$ cat src/rtl/cache_controller_if.sv
// Control/status bundle between the cache controller FSM and the cache datapath.
// The controller drives the ten strobes; the datapath returns three status bits.
interface cache_internal_if;
   logic miss_recovery_mode;
   logic set_hmem_block_address;
   logic reset_counter;
   logic use_victim_tag_for_hmem_block_address;
   logic decrement_counter;
   logic clear_selected_dirty_bit;
   logic clear_selected_valid_bit;
   logic finish_new_line_install;
   logic perform_write;
   logic set_selected_dirty_bit;
   logic valid_block_match;
   logic valid_dirty_bit;
   logic counter_done;

   modport controller (
      output miss_recovery_mode, set_hmem_block_address, reset_counter,
             use_victim_tag_for_hmem_block_address, decrement_counter,
             clear_selected_dirty_bit, clear_selected_valid_bit,
             finish_new_line_install, perform_write, set_selected_dirty_bit,
      input  valid_block_match, valid_dirty_bit, counter_done
   );

   modport datapath (
      input  miss_recovery_mode, set_hmem_block_address, reset_counter,
             use_victim_tag_for_hmem_block_address, decrement_counter,
             clear_selected_dirty_bit, clear_selected_valid_bit,
             finish_new_line_install, perform_write, set_selected_dirty_bit,
      output valid_block_match, valid_dirty_bit, counter_done
   );

   modport master (
      output miss_recovery_mode, set_hmem_block_address, reset_counter,
             use_victim_tag_for_hmem_block_address, decrement_counter,
             clear_selected_dirty_bit, clear_selected_valid_bit,
             finish_new_line_install, perform_write, set_selected_dirty_bit,
      input  valid_block_match, valid_dirty_bit, counter_done
   );

   modport slave (
      input  miss_recovery_mode, set_hmem_block_address, reset_counter,
             use_victim_tag_for_hmem_block_address, decrement_counter,
             clear_selected_dirty_bit, clear_selected_valid_bit,
             finish_new_line_install, perform_write, set_selected_dirty_bit,
      output valid_block_match, valid_dirty_bit, counter_done
   );
endinterface

$ cat src/rtl/cache_controller.sv
// Cache sequencing FSM: hit/miss resolution, dirty write-back, line fill, replayed lookup.
// Optional statistics counters are enabled by defining CACHE_CTRL_STATS_EN.
module cache_controller #(
   parameter int STAT_WIDTH = 32
) (
   input  logic clk,
   input  logic reset,
   input  logic req_valid,
   input  logic req_op,
   output logic req_ready,
   output logic resp_valid,
   output logic hmem_req,
   output logic hmem_we,
   input  logic hmem_ack,
   cache_internal_if.controller ctrl
`ifdef CACHE_CTRL_STATS_EN
   ,
   output logic [STAT_WIDTH-1:0] hit_count,
   output logic [STAT_WIDTH-1:0] miss_count,
   output logic [STAT_WIDTH-1:0] writeback_count
`endif
);

   typedef enum logic [1:0] {IDLE, LOOKUP, WRITEBACK, ALLOCATE} state_t;

   state_t state_reg;
   state_t state_next;
   logic   op_reg;

   generate
      if (STAT_WIDTH < 1) begin : g_bad_stat_width
         $error("STAT_WIDTH must be at least 1");
      end
   endgenerate

   always_ff @(posedge clk) begin
      if (reset) begin
         state_reg <= IDLE;
         op_reg    <= 1'b0;
      end else begin
         state_reg <= state_next;
         if (state_reg == IDLE && req_valid) begin
            op_reg <= req_op;
         end
      end
   end

   // Outputs are forced to their idle values while reset is high so hmem_req drops at once.
   always_comb begin
      state_next = state_reg;
      req_ready  = 1'b0;
      resp_valid = 1'b0;
      hmem_req   = 1'b0;
      hmem_we    = 1'b0;
      ctrl.miss_recovery_mode                    = 1'b0;
      ctrl.set_hmem_block_address                = 1'b0;
      ctrl.reset_counter                         = 1'b0;
      ctrl.use_victim_tag_for_hmem_block_address = 1'b0;
      ctrl.decrement_counter                     = 1'b0;
      ctrl.clear_selected_dirty_bit              = 1'b0;
      ctrl.clear_selected_valid_bit              = 1'b0;
      ctrl.finish_new_line_install               = 1'b0;
      ctrl.perform_write                         = 1'b0;
      ctrl.set_selected_dirty_bit                = 1'b0;
      if (reset) begin
         req_ready = 1'b1;
      end else begin
         case (state_reg)
            IDLE: begin
               req_ready = 1'b1;
               if (req_valid) begin
                  state_next = LOOKUP;
               end
            end
            LOOKUP: begin
               if (ctrl.valid_block_match) begin
                  resp_valid = 1'b1;
                  if (op_reg) begin
                     ctrl.perform_write          = 1'b1;
                     ctrl.set_selected_dirty_bit = 1'b1;
                  end
                  state_next = IDLE;
               end else begin
                  ctrl.miss_recovery_mode     = 1'b1;
                  ctrl.set_hmem_block_address = 1'b1;
                  ctrl.reset_counter          = 1'b1;
                  if (ctrl.valid_dirty_bit) begin
                     ctrl.use_victim_tag_for_hmem_block_address = 1'b1;
                     state_next = WRITEBACK;
                  end else begin
                     state_next = ALLOCATE;
                  end
               end
            end
            WRITEBACK: begin
               ctrl.miss_recovery_mode = 1'b1;
               hmem_req = 1'b1;
               hmem_we  = 1'b1;
               // Final word reloads the counter for the fill, so no decrement then.
               if (hmem_ack) begin
                  if (ctrl.counter_done) begin
                     ctrl.clear_selected_dirty_bit = 1'b1;
                     ctrl.clear_selected_valid_bit = 1'b1;
                     ctrl.set_hmem_block_address   = 1'b1;
                     ctrl.reset_counter            = 1'b1;
                     state_next = ALLOCATE;
                  end else begin
                     ctrl.decrement_counter = 1'b1;
                  end
               end
            end
            ALLOCATE: begin
               ctrl.miss_recovery_mode = 1'b1;
               hmem_req = 1'b1;
               if (hmem_ack) begin
                  ctrl.decrement_counter = 1'b1;
                  if (ctrl.counter_done) begin
                     ctrl.finish_new_line_install = 1'b1;
                     state_next = LOOKUP;
                  end
               end
            end
            default: state_next = IDLE;
         endcase
      end
   end

`ifdef CACHE_CTRL_STATS_EN
   logic       replay_reg;
   logic [2:0] stat_event;

   always_ff @(posedge clk) begin
      if (reset) begin
         replay_reg <= 1'b0;
      end else if (state_reg == IDLE && req_valid) begin
         replay_reg <= 1'b0;
      end else if (state_reg == ALLOCATE && hmem_ack && ctrl.counter_done) begin
         replay_reg <= 1'b1;
      end
   end

   // Replayed lookups after a fill are not real hits and are excluded.
   assign stat_event[0] = (state_reg == LOOKUP) && ctrl.valid_block_match && !replay_reg;
   assign stat_event[1] = (state_reg == LOOKUP) && !ctrl.valid_block_match;
   assign stat_event[2] = (state_reg == WRITEBACK) && hmem_ack && ctrl.counter_done;

   genvar gi;
   generate
      for (gi = 0; gi < 3; gi++) begin : g_stat
         logic [STAT_WIDTH-1:0] count_reg;
         always_ff @(posedge clk) begin
            if (reset) begin
               count_reg <= '0;
            end else if (stat_event[gi] && count_reg != {STAT_WIDTH{1'b1}}) begin
               count_reg <= count_reg + 1'b1;
            end
         end
      end
   endgenerate

   assign hit_count       = g_stat[0].count_reg;
   assign miss_count      = g_stat[1].count_reg;
   assign writeback_count = g_stat[2].count_reg;
`endif

endmodule

$ cat src/flat_wrapper.sv
// flat-port wrapper written by rule: the top's interface ports become plain ports
module cache_controller_flat 
#(
   parameter int STAT_WIDTH = 32
)
  (clk, reset, req_valid, req_op, req_ready, resp_valid, hmem_req, hmem_we, hmem_ack, ctrl_miss_recovery_mode, ctrl_set_hmem_block_address, ctrl_reset_counter, ctrl_use_victim_tag_for_hmem_block_address, ctrl_decrement_counter, ctrl_clear_selected_dirty_bit, ctrl_clear_selected_valid_bit, ctrl_finish_new_line_install, ctrl_perform_write, ctrl_set_selected_dirty_bit, ctrl_valid_block_match, ctrl_valid_dirty_bit, ctrl_counter_done);
  cache_internal_if ctrl_i ();
  input  logic clk;
  input  logic reset;
  input  logic req_valid;
  input  logic req_op;
  output logic req_ready;
  output logic resp_valid;
  output logic hmem_req;
  output logic hmem_we;
  input  logic hmem_ack;
  output wire logic [$bits(ctrl_i.miss_recovery_mode)-1:0] ctrl_miss_recovery_mode;
  output wire logic [$bits(ctrl_i.set_hmem_block_address)-1:0] ctrl_set_hmem_block_address;
  output wire logic [$bits(ctrl_i.reset_counter)-1:0] ctrl_reset_counter;
  output wire logic [$bits(ctrl_i.use_victim_tag_for_hmem_block_address)-1:0] ctrl_use_victim_tag_for_hmem_block_address;
  output wire logic [$bits(ctrl_i.decrement_counter)-1:0] ctrl_decrement_counter;
  output wire logic [$bits(ctrl_i.clear_selected_dirty_bit)-1:0] ctrl_clear_selected_dirty_bit;
  output wire logic [$bits(ctrl_i.clear_selected_valid_bit)-1:0] ctrl_clear_selected_valid_bit;
  output wire logic [$bits(ctrl_i.finish_new_line_install)-1:0] ctrl_finish_new_line_install;
  output wire logic [$bits(ctrl_i.perform_write)-1:0] ctrl_perform_write;
  output wire logic [$bits(ctrl_i.set_selected_dirty_bit)-1:0] ctrl_set_selected_dirty_bit;
  input wire logic [$bits(ctrl_i.valid_block_match)-1:0] ctrl_valid_block_match;
  input wire logic [$bits(ctrl_i.valid_dirty_bit)-1:0] ctrl_valid_dirty_bit;
  input wire logic [$bits(ctrl_i.counter_done)-1:0] ctrl_counter_done;
  assign ctrl_miss_recovery_mode = ctrl_i.miss_recovery_mode;
  assign ctrl_set_hmem_block_address = ctrl_i.set_hmem_block_address;
  assign ctrl_reset_counter = ctrl_i.reset_counter;
  assign ctrl_use_victim_tag_for_hmem_block_address = ctrl_i.use_victim_tag_for_hmem_block_address;
  assign ctrl_decrement_counter = ctrl_i.decrement_counter;
  assign ctrl_clear_selected_dirty_bit = ctrl_i.clear_selected_dirty_bit;
  assign ctrl_clear_selected_valid_bit = ctrl_i.clear_selected_valid_bit;
  assign ctrl_finish_new_line_install = ctrl_i.finish_new_line_install;
  assign ctrl_perform_write = ctrl_i.perform_write;
  assign ctrl_set_selected_dirty_bit = ctrl_i.set_selected_dirty_bit;
  assign ctrl_i.valid_block_match = ctrl_valid_block_match;
  assign ctrl_i.valid_dirty_bit = ctrl_valid_dirty_bit;
  assign ctrl_i.counter_done = ctrl_counter_done;
  cache_controller #(.STAT_WIDTH(STAT_WIDTH)) u_core (.clk(clk), .reset(reset), .req_valid(req_valid), .req_op(req_op), .req_ready(req_ready), .resp_valid(resp_valid), .hmem_req(hmem_req), .hmem_we(hmem_we), .hmem_ack(hmem_ack), .ctrl(ctrl_i));
endmodule
$ cat config.mk
export PLATFORM = ihp-sg13g2
export DESIGN_NAME = cache_controller_flat
export DESIGN_NICKNAME = d
export VERILOG_FILES = /design/src/rtl/cache_controller_if.sv /design/src/rtl/cache_controller.sv /design/src/flat_wrapper.sv
export SDC_FILE = /design/constraint.sdc
export NUM_CORES = 1
export LEC_CHECK = 0
export BUFFER_PORTS_ARGS = -buffer_cell sg13g2_buf_1
export CAP_MARGIN = 0
export CORE_AREA = 25 25 88 91
export CTS_BUF_LIST = sg13g2_buf_8
export DETAILED_ROUTE_END_ITERATION = 8
export DIE_AREA = 0 0 113 116
export GPL_TIMING_DRIVEN = 1
export PLACE_DENSITY_LB_ADDON = 0.2
export SLEW_MARGIN = 10
export SYNTH_ARGS = -nofsm -noshare
export SYNTH_HDL_FRONTEND = slang
export SYNTH_SLANG_ARGS = --single-unit
$ cat constraint.sdc
create_clock -name clk -period 0.98 [get_ports clk]
set_input_delay 0.098 -clock clk [delete_from_list [all_inputs] [get_ports clk]]
set_output_delay 0.098 -clock clk [all_outputs]
set_load 0.03 [all_outputs]
* Yosys cells after proc, flatten, opt, wreduce, memory -nomap -nowiden
Index checks and enable logic that the tools add are counted.
W data, S select, Z words.
** Word-level totals
- Word-level logic and storage cells :: 55
- Bits of input ports :: 8
- Register bits :: 3
** Cells by class
- Reductions and logical operators :: 4
- Muxes and demuxes :: 41
- Equality and inequality tests :: 8
** Operators with widths (number)
- $mux W1 :: 31
- $mux W2 :: 6
- $ne A2 B2 Y1 const B :: 5
- $pmux W2 S4 :: 1
- $pmux W1 S2 :: 3
- $reduce_and A5 Y1 :: 1
- $eq A2 B2 Y1 const B :: 2
- $eq A2 B1 Y1 const B :: 1
- $logic_not A2 Y1 :: 1
- $reduce_or A2 Y1 :: 1
- $logic_and A1 B1 Y1 :: 1

* Depth between registers and ports, before layout
Gate-level depths: netlist (run 1).
- Depth after elaboration :: 4
- Mapped depth :: 5

* Worst setup path before layout (run 1)
Ideal clock, no wire load.
- Kind :: reg2out
- From :: reg u_core.state_reg[1]
- To :: out ctrl_set_selected_dirty_bit
- Data required time :: 0.882 ns
- Data arrival time :: 0.963 ns
- Slack :: -0.081 ns
- Cell stages (with the launch flop) :: 5
- Path buffers :: 1
- Cells stage by stage :: dfrbpq_1 nand2b_2 nor3_2 and2_1 buf_1
** Between the ends
- Cells in the longest elaborated chain, start to end :: 3
** RTL lines
- from (decl) :: line cache_controller.sv:26 : state_t state_reg;
- from (signal assigned) :: line cache_controller.sv:41 : state_reg <= state_next;
- $eq A2 B1 Y1
- $mux W1 (2 in series)
- to (decl) :: line flat_wrapper.sv:26 : output wire logic [$bits(ctrl_i.set_selected_dirty_bit)-1:0] ctrl_set_selected_dirty_bit;
Every way passes these cells.

* Worst setup path in the final report (run 1)
- From :: reg u_core.state_reg[1]
- To :: out ctrl_perform_write
** Between the ends
- Cells in the longest elaborated chain, start to end :: 3
** RTL lines
- $eq A2 B1 Y1 :: line cache_controller.sv:68 : case (state_reg)
- $mux W1 :: line cache_controller.sv:68
- $mux W1 :: line cache_controller.sv:65 : if (reset) begin
- to (decl) :: line flat_wrapper.sv:25 : output wire logic [$bits(ctrl_i.perform_write)-1:0] ctrl_perform_write;
Every way passes these cells.

==> impl_results.md, run 1 <==
- Outcome: completed
- First-pass GRT wire length: 2380 um
- Total GRT Usage: 0.0180
- Clock skew: 0.00102 ns
- Flip-flop count of the largest register after layout: 2
- Core Region: 4010 sq um
- Detailed Routing Iterations Pass 1: 2
- Worst VDD drop: 1.44 mV
- H-Tree Level Count: 1
- Syn Inst Count: 43
- Synth warn: 1
- GPL Wtd Cong: 0.507
- Worst-margin pin slew: 0.156 ns
- Startpoint Class: register
- Clock sink total: 3
- P_int: 443 uW
- Max Cap Viol: 0
- Die H: 116 um
- Via count: 332
- Worst Setup End Kind: output port
- Filler cell count: 313
- Drt total wl: 1570 um
- Overall power: 563 uW
- Worst-path cell chain: nand2b_2 -> nor3_2 -> and2_2 -> buf_2
- Vias in the first global route: 377
- Worst skew pair latency: 0.12 ns
- CP arrival: 0.81 ns
- Slew HR: 0.938
- XOR/XNOR Fraction of Synth Area: 0
- Final Hold Violating Endpoints: 0
- Simple-Gate Fraction of Synth Area: 0.423
- # port buffers: 21
- Compound-Gate Fraction of Synth Area: 0.140
- Critical path fanouts, max: 7
- Detailed-route wire length per cell: 22.5 um
- Switching portion of total power: 0.213
- Max-fanout violation count: 0
- # setup viols final: 0
- Main combinational cell family by area after synthesis: simple AND/OR/NAND/NOR gates
- Antenna Nets Post-Route: 0
- Pre-CTS WS: 0.115 ns
- Setup TNS: 0 ns
- Reg clk slew, reported paths: 0.02 ns
- Setup slack after layout: 0.0758 ns
- Gate power share: 0.155
- Finished Core Util: 0.191
- CTS tree: built
- Register area share after synthesis: 0.283
- Metal4 Routed Length: 0 um
- Delay-heaviest family, CP: simple AND/OR/NAND/NOR gates
- Die Footprint: 13100 sq um
- Synth Area per Inst: 12.1 sq um
- N_diodes: 0
- Share of layout cells above drive strength 1: 0.257
- FF-to-FF setup slack: 0.29 ns
- Largest net degree at the start of global routing: 9
- P_sw: 120 uW
- Num CTS Buffers: 3
- Core Rows: 17
- Mux share of post-synthesis cell area: 0
- Clk network pwr share: 0.507
- Worst path bufs/invs: 1
- Crit path max-delay cell type: dfrbpq_2
- Vias/cell: 4.74
- Syn Std Cell Area: 519 sq um
- # nets final: 79
- Final worst-path cycle share: 0.923
- Routed Metal2 length: 695 um
- Deepest clock path buffer count: 2
- FMAX: 1110 MHz
- Share of power burned in registers: 0.338
- Root Buffer: buf_8
- Count of cell types in the netlist: 21
- Area growth, synth to finish: 47.6%
- # Taps: 0
- Fin crit period: 0.904 ns
- #FFs+latches synth: 3
- Die Wd: 113 um
- Routed wl Metal3: 879 um
- Largest stage delay, worst path: 0.21 ns
- Pins Over Slew Limit: 0
- Synth Flop Type: dfrbpq_1
- DP HPWL: 1350 um
- I/O Pins: 22
- RSZ-0062 raised after global routing: false
- DRT iter0 DRCs: 7
- Initial Util: 0.129
- Worst EP required: 0.88 ns
- Setup Crit Path Kind: reg -> out
- Pwr dens: 736 nW/um^2
- DRC Markers: 0
- Leakage power: 202 nW
- Hold crit path type: in -> reg
- Initial antenna violation count: 0
- Gr ovfl total: 0
[worst paths after layout]
kind | startpoint | endpoint | cells past startpoint
hold reg to reg | u_core.op_reg | u_core.op_reg | 2
setup / recovery | u_core.state_reg[1] | ctrl_perform_write | 4
setup reg to reg | u_core.state_reg[1] | u_core.op_reg | 4
hold / removal | req_op | u_core.op_reg | 3
[cells in the mapped netlist (2+ instances only)]
cell type,instances,share of area
nand2b_2,2,0.056
nand3_1,2,0.035
buf_1,3,0.042
a21oi_1,4,0.070
nor2_1,6,0.084
inv_1,5,0.052
nand2b_1,2,0.035
o21ai_1,4,0.070
dfrbpq_1,3,0.28
[layout by cell type (no fill, tap or decap), drive strengths merged, types with 2 or more instances in the layout]
cell    synthesis  routed
buf             4      28
nor2            7       7
inv             5       6
o21ai           4       4
a21oi           4       4
nand2b          4       4
tiehi           1       3
dfrbpq          3       3
nand3           2       2
nor2b           2       2
[through the flow]
step                hold slack [ns]  instance area [sq um]  std cells
floorplan                     0.151                    557         45
global placement              0.294                    671         65
detailed placement            0.282                    671         65
CTS                           0.173                    755         69
global route                  0.182                    766         70
finish                        0.172                    766         70
[final cells by class]
class                           instances  area, sq um  area share
Clock inverter                          1         5.44     0.00711
Clock buffer                            3         70.8      0.0924
Timing Repair Buffer                   25          191       0.249
Sequential cell                         3          151       0.197
Inverter                                5         27.2      0.0355
Tie cell                                3         21.8      0.0284
Multi-Input combinational cell         30          299       0.391
[timing repair]
item	CTS	global route
setup buffers	0	1
hold buffers	0	0
gates resized for setup	4	2
pin swaps	0	1
hold endpoints to repair	0	0
endpoints found under the setup margin	4	7
[metal layers]
metal | up-vias | global-route usage | part of all wire
Metal1 | 187 | - | -
Metal2 | 145 | 0.0355 | 0.44
Metal3 | 0 | 0.0361 | 0.56
Metal4 | 0 | 0 | 0
Metal5 | - | 0 | 0
[cells by family (layout without fill, tap and decap cells)]
family                 Yosys count  count (layout)
flip-flops                       3               3
AO/OA/AOI/OAI                    8               8
buffers and inverters            9              34
AND/OR/NAND/NOR                 22              22
other                            1               3
[power groups by stage]
stage / clock [mW] / combinational [mW] / sequential [mW]
2_1_floorplan: 0 / 0.0679 / 0.184
3_3_place_gp: 0 / 0.0880 / 0.190
3_5_place_dp: 0 / 0.0871 / 0.189
4_1_cts: 0.289 / 0.0886 / 0.189
5_1_grt: 0.300 / 0.0977 / 0.192
6_report: 0.285 / 0.0873 / 0.191
[worst reg2reg max path, delay by kind of cell, from the launching register on]
family / cells / stage delay (ns)
AND/OR/NAND/NOR: 2 / 0.18
AO/OA/AOI/OAI: 1 / 0.08
buffers and inverters: 1 / 0.10
flip-flops: 1 / 0.21
No activity file was read; power rests on OpenSTA's default activity.
==> run 2, diff against run 1 <==
Settings changed: ABC_AREA set to 1.
==> impl_results.md, run 2 <==
- Outcome: completed
- Most common cell after layout, fill and taps aside: buf_1
- Setup Crit Path Kind: reg -> out
- H-Tree Level Count: 1
- Most frequent cell after synthesis: nand2_1
- # Taps: 0
- I/O Pins: 22
- Initial Util: 0.124
- Largest net degree at the start of global routing: 6
- Pre-CTS WS: 0.0701 ns
- Num CTS Buffers: 3
- Die Footprint: 13100 sq um
- Gr ovfl total: 0
- DRT iter0 DRCs: 42
- FMAX: 1110 MHz
- Syn Inst Count: 46
- Post-synth top area share: 0.296
- GPL Wtd Cong: 0.509
- Clock sink total: 3
- Reg clk slew, reported paths: 0.02 ns
- Flip-flop count of the largest register after layout: 2
- Initial antenna violation count: 0
- First-pass GRT wire length: 2500 um
- Crit path max-delay cell type: dfrbpq_2
- Area post-placement: 664 sq um
- Leakage power: 199 nW
- Drt total wl: 1620 um
- Core Region: 4010 sq um
- Worst VDD drop: 2.49 mV
- # port buffers: 21
- # nets final: 86
- Vias/cell: 4.43
- Worst-path cell chain: inv_4 -> nor2_2 -> nand3_1 -> buf_4 -> nand2_2 -> buf_4
- Clock skew: 0.000573 ns
- Setup TNS: 0 ns
- Max-fanout violation count: 0
- Core Rows: 17
- Syn Std Cell Area: 497 sq um
- Overall power: 599 uW
- Area growth, synth to finish: 73.7%
- Vias in the first global route: 368
- Worst Setup End Kind: output port
- Worst skew pair latency: 0.12 ns
- Critical path fanouts, max: 5
- CTS tree: built
- DP HPWL: 1390 um
- Via count: 341
- #FFs+latches synth: 3
- Antenna Nets Post-Route: 0
- FF-to-FF setup slack: 0.25 ns
- Root Buffer: buf_8
- Max Cap Viol: 0
- Detailed Routing Iterations Pass 1: 2
- N_diodes: 0
- Synth Area per Inst: 10.8 sq um
- Top post-synthesis cells by area: dfrbpq_1 (30%), nand2_1 (16%), nor2_2 (6.6%), nor2_1 (5.8%), inv_1 (5.5%)
- Die H: 116 um
- Total GRT Usage: 0.0188
- Synth warn: 1
- Slew HR: 0.939
- Worst EP required: 0.88 ns
- Yosys top cell by area: dfrbpq_1
- Min Hold Slack: 0.242 ns
- Share of layout cells above drive strength 1: 0.338
- Pins Over Slew Limit: 0
- # setup viols final: 0
- RSZ-0062 raised after global routing: true
- Die Wd: 113 um
- DRC Markers: 0
- Hold crit path type: in -> reg
- Hold-fix buffers at CTS: 0
- Detailed-route wire length per cell: 21.0 um
- Count of cell types in the netlist: 17
- CP arrival: 0.81 ns
- Design Area, Final: 864 sq um
- Fin crit period: 0.904 ns
- Worst-margin pin slew: 0.152 ns
- Commonest cells after routing, fill and taps aside: buf_1 (18), nand2_1 (10), inv_1 (5), buf_8 (5), buf_4 (5)
- Pwr dens: 694 nW/um^2
- Top cells by count, synth: nand2_1 (11), inv_1 (5), nor2_1 (4)
- Deepest clock path buffer count: 2
- Startpoint Class: register
- Cell mode on critical path: buf_4
- Final Hold Violating Endpoints: 0
- Synth Flop Type: dfrbpq_1
- Largest stage delay, worst path: 0.20 ns
- Register area share after synthesis: 0.296
- Final worst-path cycle share: 0.923
- Setup slack after layout: 0.0756 ns
run 2: changes by cell type after synthesis, sizes merged, moves of 2 or more:
| cell | previous run | this run |
|---|---|---|
| a21oi | 4 | 1 |
| inv | 5 | 8 |
| o21ai | 4 | 2 |
| nand2 | 1 | 11 |
run 2: layout make-up:
type	instances	area, sq um
fillers	305	3150
multi-input cells	31	279
repair buffers	28	278
flip-flops and latches	3	151
clock buffers	3	70.8
inverters	8	58.1
tie cells	3	21.8
clock inverters	1	5.44
run 2: where the power goes:
group          switching [mW]  internal [mW]  total (mW)
logic                  0.0699         0.0518       0.122
registers             0.00919          0.185       0.194
clock network          0.0564          0.227       0.283
total                   0.136          0.463       0.599
run 2: metal layers:
metal | vias up | GRT usage | wire, um
Metal5 | - | 0 | 0
Metal4 | 0 | 0 | 0
Metal3 | 0 | 0.0372 | 824
Metal2 | 144 | 0.0376 | 796
Metal1 | 197 | - | -
run 2: kinds of logic (layout without fill, tap and decap cells):
group,Yosys count,in the layout,synth area share
and+or+nand+nor,28,28,0.478
other,1,3,0.0146
AOI/OAI and AO/OA,3,3,0.0547
buffers and inverters,11,40,0.157
DFF,3,3,0.296
run 2: timing repair:
item / CTS / global route
gates resized for setup: 0 / 19
cloned: 0 / 0
setup buffers: 2 / 4
setup endpoints to repair: 4 / 7
pin swaps: 0 / 2
run 2: worst paths after layout:
kind,startpoint,endpoint,cells after the start
min,req_valid,u_core.state_reg[0],4
min reg2reg,u_core.op_reg,u_core.op_reg,2
max reg2reg,u_core.state_reg[0],u_core.state_reg[1],5
max,u_core.state_reg[0],ctrl_set_hmem_block_address,6
run 2: stage by stage:
step,std cells,utilization
final,77,0.215
after global routing,77,0.215
after CTS,73,0.190
after detailed placement,67,0.166
after global placement,67,0.166
after floorplan,48,-
run 2: worst max-delay path: cells and delay by family, from the launching register on:
family	cells	cell delay (ns)
buffers and inverters	3	0.27
flip-flops	1	0.20
AND/OR/NAND/NOR	3	0.22
==> run 3, diff against run 2 <==
Settings changed: PLACE_DENSITY_LB_ADDON 0.2 to not set.
==> impl_results.md, run 3 (same netlist as run 2, synthesis figures left out) <==
- Min Hold Slack: 0.235 ns
- # Taps: 0
- Hold crit path type: in -> reg
- Filler cell count: 296
- Reg clk slew, reported paths: 0.02 ns
- Startpoint Class: register
- # port buffers: 21
- Largest stage delay, worst path: 0.21 ns
- DRT iter0 DRCs: 6
- Final worst-path cycle share: 0.919
- Area growth, synth to finish: 65.0%
- Vias/cell: 4.46
- Routed Metal2 length: 925 um
- Hold_sp: req_valid
- Max Cap Viol: 0
- Setup Crit Path Kind: reg -> out
- Slew HR: 0.937
- Flip-flop count of the largest register after layout: 2
- N_diodes: 0
- Area post-placement: 657 sq um
- DRC Markers: 0
- Drt total wl: 1650 um
- Overall power: 590 uW
- Die H: 116 um
- Hold-critical path depth: 4
- FMAX: 1110 MHz
- Cell mode on critical path: nor2_2
- CP arrival: 0.80 ns
- I/O Pins: 22
- Delay-heaviest family, CP: simple AND/OR/NAND/NOR gates
- Fin crit period: 0.901 ns
- Worst-path cell chain: inv_4 -> nor2_2 -> inv_2 -> nor2_2 -> nand2b_2 -> nand2_2 -> buf_4
- Outcome: completed
- Min-Delay Endpoint: u_core.op_reg
- Initial Util: 0.124
- Root Buffer: buf_8
- Num CTS Buffers: 3
- Hold-fix buffers at CTS: 0
- Reg-to-Reg Start: u_core.state_reg[0]
- FF-to-FF setup slack: 0.21 ns
- GPL Wtd Cong: 0.523
- Worst path bufs/invs: 3
- First-pass GRT wire length: 2460 um
- Leakage power: 203 nW
- Total GRT Usage: 0.0184
- Pwr dens: 720 nW/um^2
- Worst flop-to-flop path endpoint: u_core.state_reg[1]
- Critical path fanouts, max: 5
- Antenna Nets Post-Route: 0
- H-Tree Level Count: 1
- Die Wd: 113 um
- Layout Cells excl Fill: 78
- Crit path max-delay cell type: dfrbpq_2
- Reg2reg path depth: 6
- Deepest clock path buffer count: 2
- Die Footprint: 13100 sq um
- Clock sink total: 3
- DP HPWL: 1410 um
- Commonest cells after routing, fill and taps aside: buf_1 (22), nand2_1 (10), inv_1 (5), buf_2 (5), nor2_2 (4)
- Design Area, Final: 820 sq um
- # nets final: 87
- Worst Setup End Kind: output port
- CTS tree: built
- Worst-margin pin slew: 0.158 ns
- Most common cell after layout, fill and taps aside: buf_1
- Largest net degree at the start of global routing: 6
- Worst skew pair latency: 0.12 ns
- Share of layout cells above drive strength 1: 0.295
- Via count: 348
- Detailed Routing Iterations Pass 1: 2
- Worst EP required: 0.88 ns
- Core Region: 4010 sq um
- Gr ovfl total: 0
- Routed wl Metal3: 725 um
- Metal4 Routed Length: 0 um
- Final Hold Violating Endpoints: 0
- Vias in the first global route: 356
- Setup crit start: u_core.state_reg[1]
- # setup viols final: 0
- Initial antenna violation count: 0
- Core Rows: 17
- Detailed-route wire length per cell: 21.2 um
- Pre-CTS WS: 0.0795 ns
- Max-fanout violation count: 0
- Placed insts: 66
- Setup slack after layout: 0.0794 ns
- Worst VDD drop: 1.65 mV
- Pins Over Slew Limit: 0
- Clock skew: 0.000252 ns
-- run 3: cell types whose count changed in the layout (fill, tap and decap cells not counted) --
cell | before | now
buf_1 | 18 | 22
buf_2 | 3 | 5
buf_4 | 5 | 2
buf_8 | 5 | 3
-- run 3: worst max-delay path by stage --
stage                                                  to  slack [ns]  depth (start not counted)
6_report                      ctrl_set_hmem_block_address        0.08                          7
5_1_grt                                ctrl_reset_counter      -0.008                          7
4_1_cts                       ctrl_set_hmem_block_address       0.009                          6
3_5_place_dp   ctrl_use_victim_tag_for_hmem_block_address        0.08                          5
3_3_place_gp   ctrl_use_victim_tag_for_hmem_block_address        0.14                          5
2_1_floorplan               ctrl_clear_selected_valid_bit       -0.04                          7
-- run 3: layer usage --
| metal | vias up | GRT usage | part of all wire |
|---|---|---|---|
| Metal5 | - | 0 | 0 |
| Metal2 | 149 | 0.0461 | 0.56 |
| Metal3 | 0 | 0.0291 | 0.44 |
| Metal4 | 0 | 0 | 0 |
| Metal1 | 199 | - | - |
-- run 3: area by class of cell --
cell class | instances | area (sq um) | area share
clock inverters | 1 | 5.44 | 0.00664
inverters | 8 | 58.1 | 0.0708
tie cells | 3 | 21.8 | 0.0265
flip-flops and latches | 3 | 151 | 0.184
repair buffers | 29 | 234 | 0.285
multi-input cells | 31 | 279 | 0.341
clock buffers | 3 | 70.8 | 0.0863
-- run 3: repair_timing --
item | 4_1_cts | 5_1_grt
endpoints found under the setup margin | 4 | 8
pin swaps | 0 | 1
gates cloned | 0 | 0
setup buffers | 3 | 5
gates resized for setup | 0 | 11
-- run 3: report_power, final --
part / internal [mW] / switching, mW / total (mW)
clock network: 0.227 / 0.0532 / 0.280
logic: 0.0465 / 0.0695 / 0.116
registers: 0.185 / 0.00930 / 0.194
total: 0.458 / 0.132 / 0.590
-- run 3: worst reg2reg max path: stages (launching register included) --
cell	delay (ns)
dfrbpq_2	0.21
inv_4	0.04
nor2_2	0.06
nand3_1	0.09
buf_2	0.11
buf_1	0.07
o21ai_1	0.05
-- run 3: through the flow --
| stage | TNS, ns | utilization |
|---|---|---|
| after floorplan | -0.108 | - |
| after global placement | 0 | 0.164 |
| after detailed placement | 0 | 0.164 |
| after CTS | 0 | 0.188 |
| after global routing | -0.0116 | 0.205 |
| final | 0 | 0.205 |
